Note: the PDK is modified. The flow below ran on ASAP7 with modified .lib files, in which the cells' delays, pin capacitances and power were randomly rescaled. The results are therefore not those of the original ASAP7. The other PDK files (.lef, .gds, wire RC) are unchanged.

[src/rtl/l1_l2_arbiter_pkg.sv]
// Shared types for the L1 to L2 arbiter: port widths, FSM state and request command.
package l1_l2_arbiter_pkg;

  localparam int unsigned WordW = 16;
  localparam int unsigned LineW = 128;

  typedef logic [WordW-1:0] lc3b_word;
  typedef logic [LineW-1:0] lc3b_cache_line;

  typedef enum logic [1:0] {
    arb_idle,
    arb_serve_i,
    arb_serve_d
  } lc3b_arb_state;

  typedef struct packed {
    logic read;
    logic write;
  } lc3b_mem_cmd;

endpackage

[src/rtl/l1_l2_arbiter_req_reg.sv]
// Request registers that drive the L2 port: address, writeback data and command.
module arb_req_reg
  import l1_l2_arbiter_pkg::*;
#(
  parameter int unsigned ADDR_W = 16,
  parameter int unsigned LINE_W = 128
) (
  input  logic              clk_i,
  input  logic              reset_i,
  input  logic              load_i,
  input  logic              clear_cmd_i,
  input  logic [ADDR_W-1:0] addr_i,
  input  logic [LINE_W-1:0] wdata_i,
  input  lc3b_mem_cmd       cmd_i,
  output logic [ADDR_W-1:0] addr_o,
  output logic [LINE_W-1:0] wdata_o,
  output lc3b_mem_cmd       cmd_o
);

  logic [ADDR_W-1:0] addr_q;
  logic [LINE_W-1:0] wdata_q;
  lc3b_mem_cmd       cmd_q;

  // Address and data hold after completion; only the command drops so L2 sees no new request.
  always_ff @(posedge clk_i) begin
    if (reset_i) begin
      addr_q  <= '0;
      wdata_q <= '0;
      cmd_q   <= '0;
    end else if (load_i) begin
      addr_q  <= addr_i;
      wdata_q <= wdata_i;
      cmd_q   <= cmd_i;
    end else if (clear_cmd_i) begin
      cmd_q   <= '0;
    end
  end

  assign addr_o  = addr_q;
  assign wdata_o = wdata_q;
  assign cmd_o   = cmd_q;

endmodule

[src/rtl/l1_l2_arbiter.sv]
// Round-robin arbiter between the L1 I-cache and D-cache onto the shared L2 port.
module l1_l2_arbiter
  import l1_l2_arbiter_pkg::*;
#(
  parameter int unsigned ADDR_W = 16,
  parameter int unsigned LINE_W = 128
) (
  input  logic              clk,
  input  logic              reset,
  input  logic              i_mem_read,
  input  logic [ADDR_W-1:0] i_mem_address,
  output logic [LINE_W-1:0] i_mem_rdata,
  output logic              i_mem_resp,
  input  logic              d_mem_read,
  input  logic              d_mem_write,
  input  logic [ADDR_W-1:0] d_mem_address,
  input  logic [LINE_W-1:0] d_mem_wdata,
  output logic [LINE_W-1:0] d_mem_rdata,
  output logic              d_mem_resp,
  output logic              l2_read,
  output logic              l2_write,
  output logic [ADDR_W-1:0] l2_address,
  output logic [LINE_W-1:0] l2_wdata,
  input  logic [LINE_W-1:0] l2_rdata,
  input  logic              l2_resp
);

  lc3b_arb_state     state_q;
  logic              last_grant_q;  // 0 = I-cache, 1 = D-cache
  logic              i_req, d_req;
  logic              grant_i, grant_d;
  logic              load, clear_cmd;
  logic [ADDR_W-1:0] load_addr;
  lc3b_mem_cmd       load_cmd, cmd;

  assign i_req = i_mem_read;
  assign d_req = d_mem_read | d_mem_write;

  // On a tie the side that did not win last time is granted.
  assign grant_i = (state_q == arb_idle) & i_req & (~d_req | last_grant_q);
  assign grant_d = (state_q == arb_idle) & d_req & (~i_req | ~last_grant_q);

  assign load      = grant_i | grant_d;
  assign clear_cmd = (state_q != arb_idle) & l2_resp;
  assign load_addr = grant_i ? i_mem_address : d_mem_address;

  always_comb begin
    load_cmd = '0;
    if (grant_i) begin
      load_cmd.read = 1'b1;
    end else if (grant_d) begin
      load_cmd.write = d_mem_write;
      load_cmd.read  = ~d_mem_write;
    end
  end

  always_ff @(posedge clk) begin
    if (reset) begin
      state_q      <= arb_idle;
      last_grant_q <= 1'b1;
    end else begin
      unique case (state_q)
        arb_idle: begin
          if (grant_i) begin
            state_q      <= arb_serve_i;
            last_grant_q <= 1'b0;
          end else if (grant_d) begin
            state_q      <= arb_serve_d;
            last_grant_q <= 1'b1;
          end
        end
        arb_serve_i, arb_serve_d: begin
          if (l2_resp) state_q <= arb_idle;
        end
        default: state_q <= arb_idle;
      endcase
    end
  end

  arb_req_reg #(
    .ADDR_W (ADDR_W),
    .LINE_W (LINE_W)
  ) u_req_reg (
    .clk_i       (clk),
    .reset_i     (reset),
    .load_i      (load),
    .clear_cmd_i (clear_cmd),
    .addr_i      (load_addr),
    .wdata_i     (d_mem_wdata),
    .cmd_i       (load_cmd),
    .addr_o      (l2_address),
    .wdata_o     (l2_wdata),
    .cmd_o       (cmd)
  );

  assign l2_read  = cmd.read;
  assign l2_write = cmd.write;

  assign i_mem_resp  = (state_q == arb_serve_i) & l2_resp;
  assign d_mem_resp  = (state_q == arb_serve_d) & l2_resp;
  assign i_mem_rdata = l2_rdata;
  assign d_mem_rdata = l2_rdata;

endmodule

[config.mk]
export PLATFORM = asap7
export DESIGN_NAME = l1_l2_arbiter
export DESIGN_NICKNAME = d
export VERILOG_FILES = /design/src/rtl/l1_l2_arbiter_pkg.sv /design/src/rtl/l1_l2_arbiter_req_reg.sv /design/src/rtl/l1_l2_arbiter.sv
export SDC_FILE = /design/constraint.sdc
export NUM_CORES = 1
export LEC_CHECK = 0
export BUFFER_PORTS_ARGS = -buffer_cell BUFx2_ASAP7_75t_R
export CORE_AREA = 3 3 20.8 21
export CORNER = WC
export DETAILED_ROUTE_END_ITERATION = 10
export DIE_AREA = 0 0 23.8 24
export GPL_TIMING_DRIVEN = 0
export PLACE_DENSITY = 0.8
export SLEW_MARGIN = 40
export SYNTH_ARGS = -nofsm -noshare
export SYNTH_HDL_FRONTEND = slang
export SYNTH_SLANG_ARGS = --single-unit
export WC_NLDM_LIB_FILES = /design/modified/asap7sc7p5t_AO_RVT_SS_nldm_211120.lib /design/modified/asap7sc7p5t_INVBUF_RVT_SS_nldm_220122.lib /design/modified/asap7sc7p5t_OA_RVT_SS_nldm_211120.lib /design/modified/asap7sc7p5t_SIMPLE_RVT_SS_nldm_211120.lib /design/modified/asap7sc7p5t_SEQ_RVT_SS_nldm_220123.lib
[constraint.sdc]
# times in ps, capacitances in fF
create_clock -name clk -period 555 [get_ports clk]
set_input_delay 111 -clock clk [delete_from_list [all_inputs] [get_ports clk]]
set_output_delay 111 -clock clk [all_outputs]
set_load 1 [all_outputs]
[asap7_excerpts/config.mk]
# Excerpt of asap7/config.mk
# A value set with ?= is a default, which the design's own settings replace.
export DONT_USE_CELLS          = *x1p*_ASAP7* *xp*_ASAP7*
export DONT_USE_CELLS          += SDF* ICG*
export PLACE_DENSITY ?= 0.60
export MIN_ROUTING_LAYER       ?= M2
export MIN_CLK_ROUTING_LAYER   ?= M4
export MAX_ROUTING_LAYER       ?= M7
[asap7_excerpts/tech.lef]
# Excerpt of asap7/lef/asap7_tech_1x_201209.lef
LAYER M2
  TYPE ROUTING ;
  DIRECTION HORIZONTAL ;
  WIDTH 0.018 ;
  PITCH 0.045 0.036 ;
END M2
LAYER M3
  TYPE ROUTING ;
  DIRECTION VERTICAL ;
  PITCH 0.036 ;
  WIDTH 0.018 ;
END M3
LAYER M4
  TYPE ROUTING ;
  DIRECTION HORIZONTAL ;
  PITCH 0.048 ;
  WIDTH 0.024 ;
END M4
LAYER M5
  TYPE ROUTING ;
  DIRECTION VERTICAL ;
  PITCH 0.048 ;
  WIDTH 0.024 ;
END M5
LAYER M6
  TYPE ROUTING ;
  DIRECTION HORIZONTAL ;
  PITCH 0.064 ;
  WIDTH 0.032 ;
END M6
LAYER M7
  TYPE ROUTING ;
  DIRECTION VERTICAL ;
  PITCH 0.064 ;
  WIDTH 0.032 ;
  TYPE ROUTING ;
  DIRECTION VERTICAL ;
END M7
# Excerpt of asap7/lef/asap7sc7p5t_28_R_1x_220121a.lef
SITE asap7sc7p5t
  CLASS CORE ;
  SIZE 0.054 BY 0.270 ;
END asap7sc7p5t
[asap7_excerpts/setRC.tcl]
# Excerpt of asap7/setRC.tcl
# kohm/um and fF/um, for estimates until the routed wires are extracted.
set_layer_rc -layer M2 -resistance 4.62311E-02 -capacitance 1.84542E-01
set_layer_rc -layer M3 -resistance 3.63251E-02 -capacitance 1.53955E-01
set_layer_rc -layer M4 -resistance 2.03083E-02 -capacitance 1.89434E-01
set_layer_rc -layer M5 -resistance 1.93005E-02 -capacitance 1.71593E-01
set_layer_rc -layer M6 -resistance 1.18619E-02 -capacitance 1.76146E-01
set_layer_rc -layer M7 -resistance 1.25311E-02 -capacitance 1.47030E-01
set_wire_rc -signal -resistance 3.23151E-02 -capacitance 1.73323E-01
set_wire_rc -clock -resistance 5.13971E-02 -capacitance 1.44549E-01
[asap7_excerpts/modified/cells.lib]
/* Modified .lib (not the original ASAP7 values) */
/* An excerpt, not the whole library; the values are the modified ones that the flow read. Cells:
   for some kinds of gate, the type with the most instances after synthesis of run 1. It also covers
   part of the worst setup path after synthesis of run 1. Delay tables are given for some arcs of
   that path, cut to the rows and columns near its slews and loads. Of an arc's conditions, only
   those that set its delay on the path are kept. The other tables are samples, cut to their first
   index points. Units and nominal conditions, the same in each file, are given once. Other cells,
   attributes and tables are omitted. */
/* /design/modified/asap7sc7p5t_AO_RVT_SS_nldm_211120.lib (modified) */
library (asap7sc7p5t_AO_RVT_SS_nldm_211120) {
  delay_model : table_lookup;
  capacitive_load_unit (1,ff);
  leakage_power_unit : "1pW";
  time_unit : "1ps";
  voltage_unit : "1V";
  nom_voltage : 0.63;
  lu_table_template (delay_template_7x7_x1) {
    variable_1 : input_net_transition;
    variable_2 : total_output_net_capacitance;
  }
  cell (AO221x1_ASAP7_75t_R) {
    area : 0.1458;
    leakage_power () {
      value : 1381.86;
    }
    pin (Y) {
      direction : output;
      function : "(A1 * A2) + (B1 * B2) + (C)";
      max_capacitance : 46.08;
      timing () {
        related_pin : "B1";
        timing_sense : positive_unate;
        timing_type : combinational;
        when : "(A1 * !A2 * B2 * !C)";
        cell_rise (delay_template_7x7_x1) {
          index_1 ("10, 20");
          index_2 ("0.72, 1.44");
          values ( \
            "44.7254, 52.2524", \
            "48.6687, 56.1755" \
          );
        }
      }
    }
    pin (A1) {
      direction : input;
      capacitance : 0.45027;
    }
    pin (A2) {
      direction : input;
      capacitance : 0.416808;
    }
    pin (B1) {
      direction : input;
      capacitance : 0.498166;
    }
    pin (B2) {
      direction : input;
      capacitance : 0.464593;
    }
    pin (C) {
      direction : input;
      capacitance : 0.461332;
    }
  }
}
/* /design/modified/asap7sc7p5t_INVBUF_RVT_SS_nldm_220122.lib (modified) */
library (asap7sc7p5t_INVBUF_RVT_SS_nldm_211120) {
  lu_table_template (delay_template_7x7_x1) {
    variable_1 : input_net_transition;
    variable_2 : total_output_net_capacitance;
  }
  power_lut_template (power_template_7x7_x1) {
    variable_1 : input_transition_time;
    variable_2 : total_output_net_capacitance;
  }
  cell (BUFx2_ASAP7_75t_R) {
    area : 0.0729;
    leakage_power () {
      value : 1433.28;
    }
    pin (Y) {
      direction : output;
      function : "A";
      max_capacitance : 92.16;
      timing () {
        related_pin : "A";
        timing_sense : positive_unate;
        timing_type : combinational;
        cell_rise (delay_template_7x7_x1) {
          index_1 ("10, 20, 40, 80");
          index_2 ("1.44, 2.88, 5.76");
          values ( \
            "25.252, 30.3606, 39.5393", \
            "28.7011, 33.7636, 43.0463", \
            "35.2339, 40.3161, 49.6074", \
            "45.0178, 50.243, 59.6561" \
          );
        }
      }
      internal_power () {
        related_pin : "A";
        rise_power (power_template_7x7_x1) {
          index_1 ("5, 10");
          index_2 ("1.44, 2.88, 5.76");
          values ( \
            "0.168429, 0.1761, 0.182104", \
            "0.1661, 0.173515, 0.179582" \
          );
        }
      }
    }
    pin (A) {
      direction : input;
      capacitance : 0.44572;
    }
  }
  cell (INVx1_ASAP7_75t_R) {
    area : 0.04374;
    leakage_power () {
      value : 876.876;
    }
    pin (Y) {
      direction : output;
      function : "!A";
      max_capacitance : 46.08;
      timing () {
        related_pin : "A";
        timing_sense : negative_unate;
        timing_type : combinational;
        cell_rise (delay_template_7x7_x1) {
          index_1 ("5, 10, 20");
          index_2 ("0.72, 1.44, 2.88");
          values ( \
            "13.7117, 20.1802, 32.9526", \
            "16.1536, 22.6666, 35.4537", \
            "20.9898, 27.6397, 40.4555" \
          );
        }
      }
    }
    pin (A) {
      direction : input;
      capacitance : 0.44565;
    }
  }
}
/* /design/modified/asap7sc7p5t_OA_RVT_SS_nldm_211120.lib (modified) */
library (asap7sc7p5t_OA_RVT_SS_nldm_211120) {
  lu_table_template (delay_template_7x7_x1) {
    variable_1 : input_net_transition;
    variable_2 : total_output_net_capacitance;
  }
  power_lut_template (power_template_7x7_x1) {
    variable_1 : input_transition_time;
    variable_2 : total_output_net_capacitance;
  }
  cell (OA211x2_ASAP7_75t_R) {
    area : 0.11664;
    leakage_power () {
      value : 1773.33;
    }
    pin (Y) {
      direction : output;
      function : "(A1 * B * C) + (A2 * B * C)";
      max_capacitance : 92.16;
      timing () {
        related_pin : "B";
        timing_sense : positive_unate;
        timing_type : combinational;
        when : "(A1 * !A2 * C)";
        cell_rise (delay_template_7x7_x1) {
          index_1 ("20, 40");
          index_2 ("1.44, 2.88");
          values ( \
            "41.6145, 47.9348", \
            "46.6424, 52.9432" \
          );
        }
      }
      internal_power () {
        related_pin : "C";
        when : "(!A1 * A2 * B)";
        rise_power (power_template_7x7_x1) {
          index_1 ("5, 10, 20");
          index_2 ("1.44, 2.88");
          values ( \
            "0.136994, 0.140584", \
            "0.13635, 0.13995", \
            "0.135215, 0.139102" \
          );
        }
      }
    }
    pin (A1) {
      direction : input;
      capacitance : 0.411791;
    }
    pin (A2) {
      direction : input;
      capacitance : 0.438077;
    }
    pin (B) {
      direction : input;
      capacitance : 0.332097;
    }
    pin (C) {
      direction : input;
      capacitance : 0.341392;
    }
  }
}
/* /design/modified/asap7sc7p5t_SIMPLE_RVT_SS_nldm_211120.lib (modified) */
library (asap7sc7p5t_SIMPLE_RVT_SS_nldm_211120) {
  lu_table_template (delay_template_7x7_x1) {
    variable_1 : input_net_transition;
    variable_2 : total_output_net_capacitance;
  }
  cell (AND2x2_ASAP7_75t_R) {
    area : 0.08748;
    pin (Y) {
      direction : output;
      function : "(A * B)";
      max_capacitance : 92.16;
      timing () {
        related_pin : "B";
        timing_sense : positive_unate;
        timing_type : combinational;
        cell_rise (delay_template_7x7_x1) {
          index_1 ("40, 80, 160");
          index_2 ("1.44, 2.88");
          values ( \
            "41.1122, 47.0378", \
            "50.787, 56.8875", \
            "64.088, 70.4351" \
          );
        }
      }
    }
    pin (A) {
      direction : input;
      capacitance : 0.398271;
    }
    pin (B) {
      direction : input;
      capacitance : 0.436445;
    }
  }
  cell (AND3x1_ASAP7_75t_R) {
    area : 0.08748;
    leakage_power () {
      value : 1221.32;
    }
    pin (Y) {
      direction : output;
      function : "(A * B * C)";
      max_capacitance : 46.08;
    }
    pin (A) {
      direction : input;
      capacitance : 0.488315;
    }
    pin (B) {
      direction : input;
      capacitance : 0.454908;
    }
    pin (C) {
      direction : input;
      capacitance : 0.454205;
    }
  }
  cell (NAND2x2_ASAP7_75t_R) {
    area : 0.1458;
    leakage_power () {
      value : 2631.33;
    }
    pin (Y) {
      direction : output;
      function : "(!A) + (!B)";
      max_capacitance : 92.16;
      timing () {
        related_pin : "A";
        timing_sense : negative_unate;
        timing_type : combinational;
        cell_rise (delay_template_7x7_x1) {
          index_1 ("5, 10, 20");
          index_2 ("1.44, 2.88, 5.76");
          values ( \
            "21.5695, 28.4268, 41.9439", \
            "23.8684, 30.8314, 44.4008", \
            "29.0264, 35.9185, 49.4456" \
          );
        }
      }
    }
    pin (A) {
      direction : input;
      capacitance : 1.97034;
    }
    pin (B) {
      direction : input;
      capacitance : 2.10204;
    }
  }
  cell (NOR2x1_ASAP7_75t_R) {
    area : 0.08748;
    leakage_power () {
      value : 933.246;
    }
    pin (Y) {
      direction : output;
      function : "(!A * !B)";
      max_capacitance : 46.08;
      timing () {
        related_pin : "A";
        timing_sense : negative_unate;
        timing_type : combinational;
        cell_rise (delay_template_7x7_x1) {
          index_1 ("5, 10");
          index_2 ("0.72, 1.44");
          values ( \
            "15.7575, 21.0121", \
            "17.6018, 22.8954" \
          );
        }
      }
    }
    pin (A) {
      direction : input;
      capacitance : 0.799174;
    }
    pin (B) {
      direction : input;
      capacitance : 0.812306;
    }
  }
  cell (OR2x2_ASAP7_75t_R) {
    area : 0.08748;
    leakage_power () {
      value : 1912.36;
    }
    pin (Y) {
      direction : output;
      function : "(A) + (B)";
      max_capacitance : 92.16;
      timing () {
        related_pin : "A";
        timing_sense : positive_unate;
        timing_type : combinational;
        cell_rise (delay_template_7x7_x1) {
          index_1 ("5, 10");
          index_2 ("1.44, 2.88, 5.76");
          values ( \
            "34.1911, 41.1458, 53.7334", \
            "36.6592, 43.6074, 56.2346" \
          );
        }
      }
    }
    pin (A) {
      direction : input;
      capacitance : 0.41627;
    }
    pin (B) {
      direction : input;
      capacitance : 0.428402;
    }
  }
}
/* /design/modified/asap7sc7p5t_SEQ_RVT_SS_nldm_220123.lib (modified) */
library (asap7sc7p5t_SEQ_RVT_SS_nldm_220123) {
  lu_table_template (delay_template_7x7) {
    variable_1 : input_net_transition;
    variable_2 : total_output_net_capacitance;
  }
  power_lut_template (passive_power_template_7x1) {
    variable_1 : input_transition_time;
  }
  cell (DFFHQNx1_ASAP7_75t_R) {
    area : 0.2916;
    leakage_power () {
      value : 2770.45;
    }
    pin (QN) {
      direction : output;
      function : "IQN";
      max_capacitance : 46.08;
      timing () {
        related_pin : "CLK";
        timing_sense : non_unate;
        timing_type : rising_edge;
        cell_rise (delay_template_7x7) {
          index_1 ("5, 10");
          index_2 ("0.72, 1.44, 2.88");
          values ( \
            "95.073, 105.618, 122.885", \
            "97.5667, 108.104, 125.379" \
          );
        }
      }
    }
    pin (CLK) {
      direction : input;
      capacitance : 0.495768;
      internal_power () {
        when : "(!D * !QN)";
        fall_power (passive_power_template_7x1) {
          index_1 ("5, 10");
          values ( \
            "0.460328, 0.458183" \
          );
        }
      }
    }
    pin (D) {
      direction : input;
      capacitance : 0.582446;
    }
    ff (IQN,IQNN) {
      clocked_on : "CLK";
      next_state : "!D";
    }
  }
}
Results with the modified .lib:
# == Use of the excerpt's cells after synthesis of run 1 ==
# synth_cells_by_type
cell_type,n,total_area_um2
BUFx2,382,27.848
INVx1,150,6.561
DFFHQNx1,149,43.448
OA211x2,145,16.913
OR2x2,128,11.197
AND3x1,21,1.837
AO221x1,16,2.333
AND2x2,2,0.175
NAND2x2,1,0.146
NOR2x1,1,0.087
types not in the excerpt (10),83,8.238
total,1078,118.783

# == Worst setup path after synthesis of run 1, arc by arc ==
# OpenSTA, ideal clock, no wires.
# synth_launch
path_kind,register -> register
launch_clock_arrival_ps,0.0
# synth_arcs
cell_type,pins,edge_in_out,input_slew_ps,load_cap_fF,cell_delay_ps
DFFHQNx1,CLK -> QN,rise -> rise,0.0,2.61,117.2
AND2x2,B -> Y,rise -> rise,76.2,2.06,52.5
BUFx3,A -> Y,rise -> rise,26.0,4.53,35.3
BUFx2,A -> Y,rise -> rise,26.8,4.87,42.4
AND3x1,C -> Y,rise -> rise,38.6,0.50,41.1
AO221x1,B1 -> Y,rise -> rise,18.6,0.33,44.1
OA211x2,B -> Y,rise -> rise,20.9,0.98,39.8
BUFx6f,A -> Y,rise -> rise,19.0,0.58,21.8
# synth_capture
arrival_ps,394.2
t_required_ps,518.0
slack_ps,123.8

Results with the modified .lib:
==> results.cfg, run 1 <==
[route]
wl_m3_um = 1980
drtIter0Drc = 178
vias = 11000
ant_nets = 0
wire_per_inst_um = 3.00
wl_um = 5420
drcViolationCount = 0
wl_m2_um = 1450
viasPerCell = 6.06
m4_wirelength_um = 1160
drt-pass1-iter-count = 4

[die]
rows = 65
initial_core_util = 0.381
core_area_sq_um = 312
dieArea_sq_um = 571
ioPinCount = 698
die_w_um = 23.8
die_height_um = 24

[critical_path]
path_max_fanout = 5
end_kind = output port
critPathArrivalTime_ps = 374
worstRegToRegCells = 7
critical_path.max_stage_delay_ps = 140
slowest_stage = DFFHQNx1
critPathKind = reg -> out
crit_path_start_kind = flip-flop
crit_required_ps = 444
worstPathCellList = INVx1 -> AND3x1 -> BUFx2

[place]
gp_congestion = 0.577
dp_hpwl_um = 4860
dp_slack_ps = 81.5
place_area_sq_um = 164
io_buffers = 568

[clocking]
cts.hold.buffers_added = 0
cts_max_level = 4
cts_root_buffer = BUFx4
clkTransAtPathRegs_ps = 25
cts_tree = done
insertion_delay_ps = 114
cts.path.max_buffers = 2
post-cts-setup-buffer-count = 0
cts_sinks = 149
cts_resized = 0
cts_buffers = 17

[timing]
fmax_mhz = 2060
holdWs_ps = 9.46
period_share = 0.874
fin_ws_ps = 69.9
tns_ps = 0
setup_viol = 0
rsz0062_at_grt = false
finalCriticalPeriod_ps = 485
hold_viol = 0
fin_skew_ps = 9.06
max_slew.worst_pin.slew_ps = 110
maxSlewHeadroom = 0.655
slew_violations = 0

[min_path]
holdCritPathClass = in -> reg
hold-path-cell-count = 2

[synthesis]
netlist.area_leader.share = 0.366
synthFlopType = DFFHQNx1
synth_seq_cells = 149
syn_inst = 1078
synthTopCellsByArea = DFFHQNx1 37%, BUFx2 23%, OA211x2 14%
ys_types = 20
ys_warn_count = 1
synth-seq-area-share = 0.366
synthArstFlopShare = 0
synth_area_sq_um = 119
synth.avg_cell_area_sq_um = 0.110
synth_top_cell_by_area = DFFHQNx1
syn_nets = 1372

[run]
maxCapViolations = 0

[global_route]
grt_pass1_vias = 10500
track_usage = 0.108
grt_max_degree = 17
grt_overflow = 0
grt_pass1_wl_um = 7300

[final_layout]
final_nets = 1959
area_growth_pct = 44.0
postLayoutCoreUtil = 0.549
most-common-layout-cells = 950 x BUFx2, 150 x INVx1, 149 x DFFHQNx1, 145 x OA211x2, 128 x OR2x2
drive_above_1_share = 0.794
antennaDiodeCount = 0
final_area_sq_um = 171
final_common_cell = BUFx2

[power_and_ir_drop]
leakagePower_nw = 1830
ir_drop_mv = 2.69
power_density_nw_per_um2 = 6300

[status]
run_status = finished clean
## Yosys cell counts, types with 2 or more instances
cell	instances
OR2x2	128
AND3x1	21
OA21x2	2
BUFx3	62
DFFHQNx1	149
AND2x2	2
OAI21x1	3
AO221x1	16
OA211x2	145
INVx1	150
BUFx2	382
BUFx6f	10
## cells by family (layout without fill, tap and decap cells)
logic type             count (synthesis)  in the layout  synth area share
AOI/OAI and AO/OA                    169            169             0.170
buffers and inverters                604           1204             0.348
DFF                                  149            149             0.366
and+or+nand+nor                      156            156             0.116
## metrics by stage
stage | total power [mW] | std cells
after floorplan | 0.608 | 1078
after global placement | 0.746 | 1776
after CTS | 1.09 | 1808
after detailed placement | 0.749 | 1776
after global routing | 1.11 | 1808
final | 1.08 | 1808
## registers in the layout, indices dropped and copies added (netlist names)
register	count
last_grant_q	1
state_q	2
u_req_reg.addr_o	16
u_req_reg.cmd_o	2
u_req_reg.wdata_o	128
## worst max-delay path, delay by kind of cell, from the launching register on
family / cells / cell delay, ps
flops: 1 / 140
simple gates: 1 / 46
buf+inv: 2 / 73
## final timing paths
kind / startpoint / end / slack [ps]
max reg2reg: state_q[1]$_SDFFE_PP0P_ / u_req_reg.wdata_o[58]$_SDFFE_PP0P_ / 88
min reg2reg: state_q[0]$_SDFFE_PP0P_ / state_q[1]$_SDFFE_PP0P_ / 133
min: reset / u_req_reg.cmd_o[1]$_SDFFE_PP0P_ / 9
max: state_q[1]$_SDFFE_PP0P_ / d_mem_resp / 70
## power breakdown
part / leakage (nW) / switching [mW] / total, mW / internal (mW)
combinational: 1340 / 0.146 / 0.400 / 0.253
sequential: 376 / 0.00993 / 0.336 / 0.326
clock: 114 / 0.108 / 0.341 / 0.232
## cell type report
class,count,area (sq um)
Buffer,454,34.7
Clock buffer,26,5.96
Multi-Input combinational cell,325,34.0
Clock inverter,6,1.14
Tap cell,130,3.79
Timing Repair Buffer,568,41.4
Sequential cell,149,43.4
Fill cell,1637,141
Inverter,150,6.56
## per-layer routing
metal / vias to the layer above / track usage / share of wire
M7: - / 0 / 0
M6: 2 / 0.000429 / 0.00092
M5: 4 / 0.0920 / 0.15
M4: 447 / 0.113 / 0.21
M3: 1065 / 0.177 / 0.37
M2: 5259 / 0.165 / 0.27
M1: 4188 / - / -
(Power assumes the default switching activity.)
==> run 2: changes to the inputs <==
- ABC_AREA: unset -> 1
- CORE_AREA: 3 3 20.8 21 -> 3 3 20.6 20.8
- DIE_AREA: 0 0 23.8 24 -> 0 0 23.6 23.8
Results with the modified .lib:
==> results.cfg, run 2 <==
[min_path]
holdCritPathClass = in -> reg
min_to = state_q[0]$_SDFFE_PP0P_
hold-path-cell-count = 2
hp-start = reset

[timing]
slew_violations = 0
tns_ps = 0
maxSlewHeadroom = 0.604
holdWs_ps = 12.3
fin_ws_ps = 50.0
hold_viol = 0
fin_skew_ps = 8.35
rsz0062_at_grt = false
period_share = 0.910
max_slew.worst_pin.slew_ps = 127
fmax_mhz = 1980
setup_viol = 0
finalCriticalPeriod_ps = 505

[global_route]
grt_pass1_wl_um = 7210
track_usage = 0.109
grt_max_degree = 17
grt_pass1_vias = 10100
grt_overflow = 0

[route]
drcViolationCount = 0
drt-pass1-iter-count = 4
viasPerCell = 6.05
wire_per_inst_um = 3.12
ant_nets = 0
vias = 10300
wl_um = 5280
drtIter0Drc = 107

[critical_path]
worstRegToRegCells = 8
end_kind = flip-flop
crit_path_start_kind = flip-flop
r2r_start = state_q[1]$_SDFFE_PP0P_
rrSetupSlack_ps = 50
crit_required_ps = 633
critPathArrivalTime_ps = 583
reg2reg_to = u_req_reg.wdata_o[47]$_SDFFE_PP0P_
path_max_fanout = 10
critPathKind = reg -> reg

[power_and_ir_drop]
ir_drop_mv = 2.91
leakagePower_nw = 1610
power_density_nw_per_um2 = 8460

[die]
die_height_um = 23.8
core_area_sq_um = 308
die_w_um = 23.6
ioPinCount = 698
rows = 65
dieArea_sq_um = 562
initial_core_util = 0.371

[clocking]
cts_resized = 0
cts.hold.buffers_added = 0
cts_tree = done
post-cts-setup-buffer-count = 0
cts_max_level = 4
cts_buffers = 17
insertion_delay_ps = 114
cts_sinks = 149
cts_root_buffer = BUFx4
clkTransAtPathRegs_ps = 24
cts.path.max_buffers = 2

[synthesis]
synthFlopType = DFFHQNx1
synth.avg_cell_area_sq_um = 0.119
netlist.area_leader.share = 0.380
synthMostInstantiatedCell = BUFx2
syn_inst = 964
synth_top_cell_by_area = DFFHQNx1
ys_types = 20
synthTopCellsByArea = DFFHQNx1 38%, BUFx2 17%, AOI21x1 16%
synthArstFlopShare = 0
synth_seq_cells = 149
synth-seq-area-share = 0.380
yosys-top-cells-count = 271 x BUFx2, 160 x AOI21x1, 157 x INVx1
syn_nets = 1258
ys_warn_count = 1
synth_area_sq_um = 114

[final_layout]
largest_reg_flops = 128
final_nets = 1846
area_growth_pct = 45.0
final_area_sq_um = 166
most-common-layout-cells = 840 x BUFx2, 160 x AOI21x1, 157 x INVx1, 150 x OAI21x1, 149 x DFFHQNx1
nFillCells = 1564
drive_above_1_share = 0.586
final_common_cell = BUFx2
fin_cells = 1695
antennaDiodeCount = 0

[status]
run_status = finished clean

[place]
gp_congestion = 0.596
dp_slack_ps = 58.5
io_buffers = 569
dp_hpwl_um = 4830
place_area_sq_um = 160
place_inst = 1663

[run]
maxCapViolations = 0
==> run 2: cells by family after synthesis <==
family	count (synthesis)	share of synthesized area
buffers and inverters	466	0.269
AO/OA/AOI/OAI	315	0.323
flip-flops	149	0.380
AND/OR/NAND/NOR	34	0.0285
==> run 2: worst max-delay path by stage <==
stage               slack (ps)               startpoint  cells after the start                             endpoint
CTS                         52  state_q[1]$_SDFFE_PP0P_                      8   u_req_reg.wdata_o[47]$_SDFFE_PP0P_
floorplan                  105  state_q[1]$_SDFFE_PP0P_                      8  u_req_reg.wdata_o[112]$_SDFFE_PP0P_
detailed placement          58  state_q[1]$_SDFFE_PP0P_                      8   u_req_reg.wdata_o[47]$_SDFFE_PP0P_
global placement            59  state_q[1]$_SDFFE_PP0P_                      8   u_req_reg.wdata_o[47]$_SDFFE_PP0P_
global route                28  state_q[1]$_SDFFE_PP0P_                      8   u_req_reg.wdata_o[74]$_SDFFE_PP0P_
finish                      50  state_q[1]$_SDFFE_PP0P_                      8   u_req_reg.wdata_o[47]$_SDFFE_PP0P_
==> run 2: metrics by stage <==
step	util	power [mW]
final	0.538	1.40
after global routing	0.538	1.46
after CTS	0.538	1.42
after detailed placement	0.518	1.12
after global placement	0.518	1.11
after floorplan	-	0.886
==> run 2: critical path, stage by stage, from the launching register on <==
cell and delay (ps):
DFFHQNx1 153, AND2x4 60, OAI21x1 22, NOR2x2 44, NOR2x2 40, BUFx6f 47
BUFx4f 45, OAI21x1 22, AOI21x1 29
==> run 2: cell type report <==
type	instances	area, sq um	area share
Tap cell	130	3.79	0.0229
Sequential cell	149	43.4	0.262
Buffer	307	23.7	0.143
Inverter	159	6.98	0.0422
Multi-Input combinational cell	349	40.1	0.242
Timing Repair Buffer	569	41.5	0.250
Clock buffer	26	5.32	0.0321
Clock inverter	6	0.846	0.00510
==> run 2: power by group <==
group / internal (mW) / switching (mW) / total, mW
Sequential: 0.417 / 0.0562 / 0.474
Clock: 0.202 / 0.103 / 0.305
Combinational: 0.308 / 0.313 / 0.622
Total: 0.927 / 0.473 / 1.40
==> run 2: per-layer routing <==
layer  share of wire  global-route usage  wire length [um]
M4              0.21               0.115              1100
M5              0.17              0.0960               875
M6                 0                   0                 0
M7                 0                   0                 0
M2              0.26               0.162              1360
M3              0.37               0.180              1950
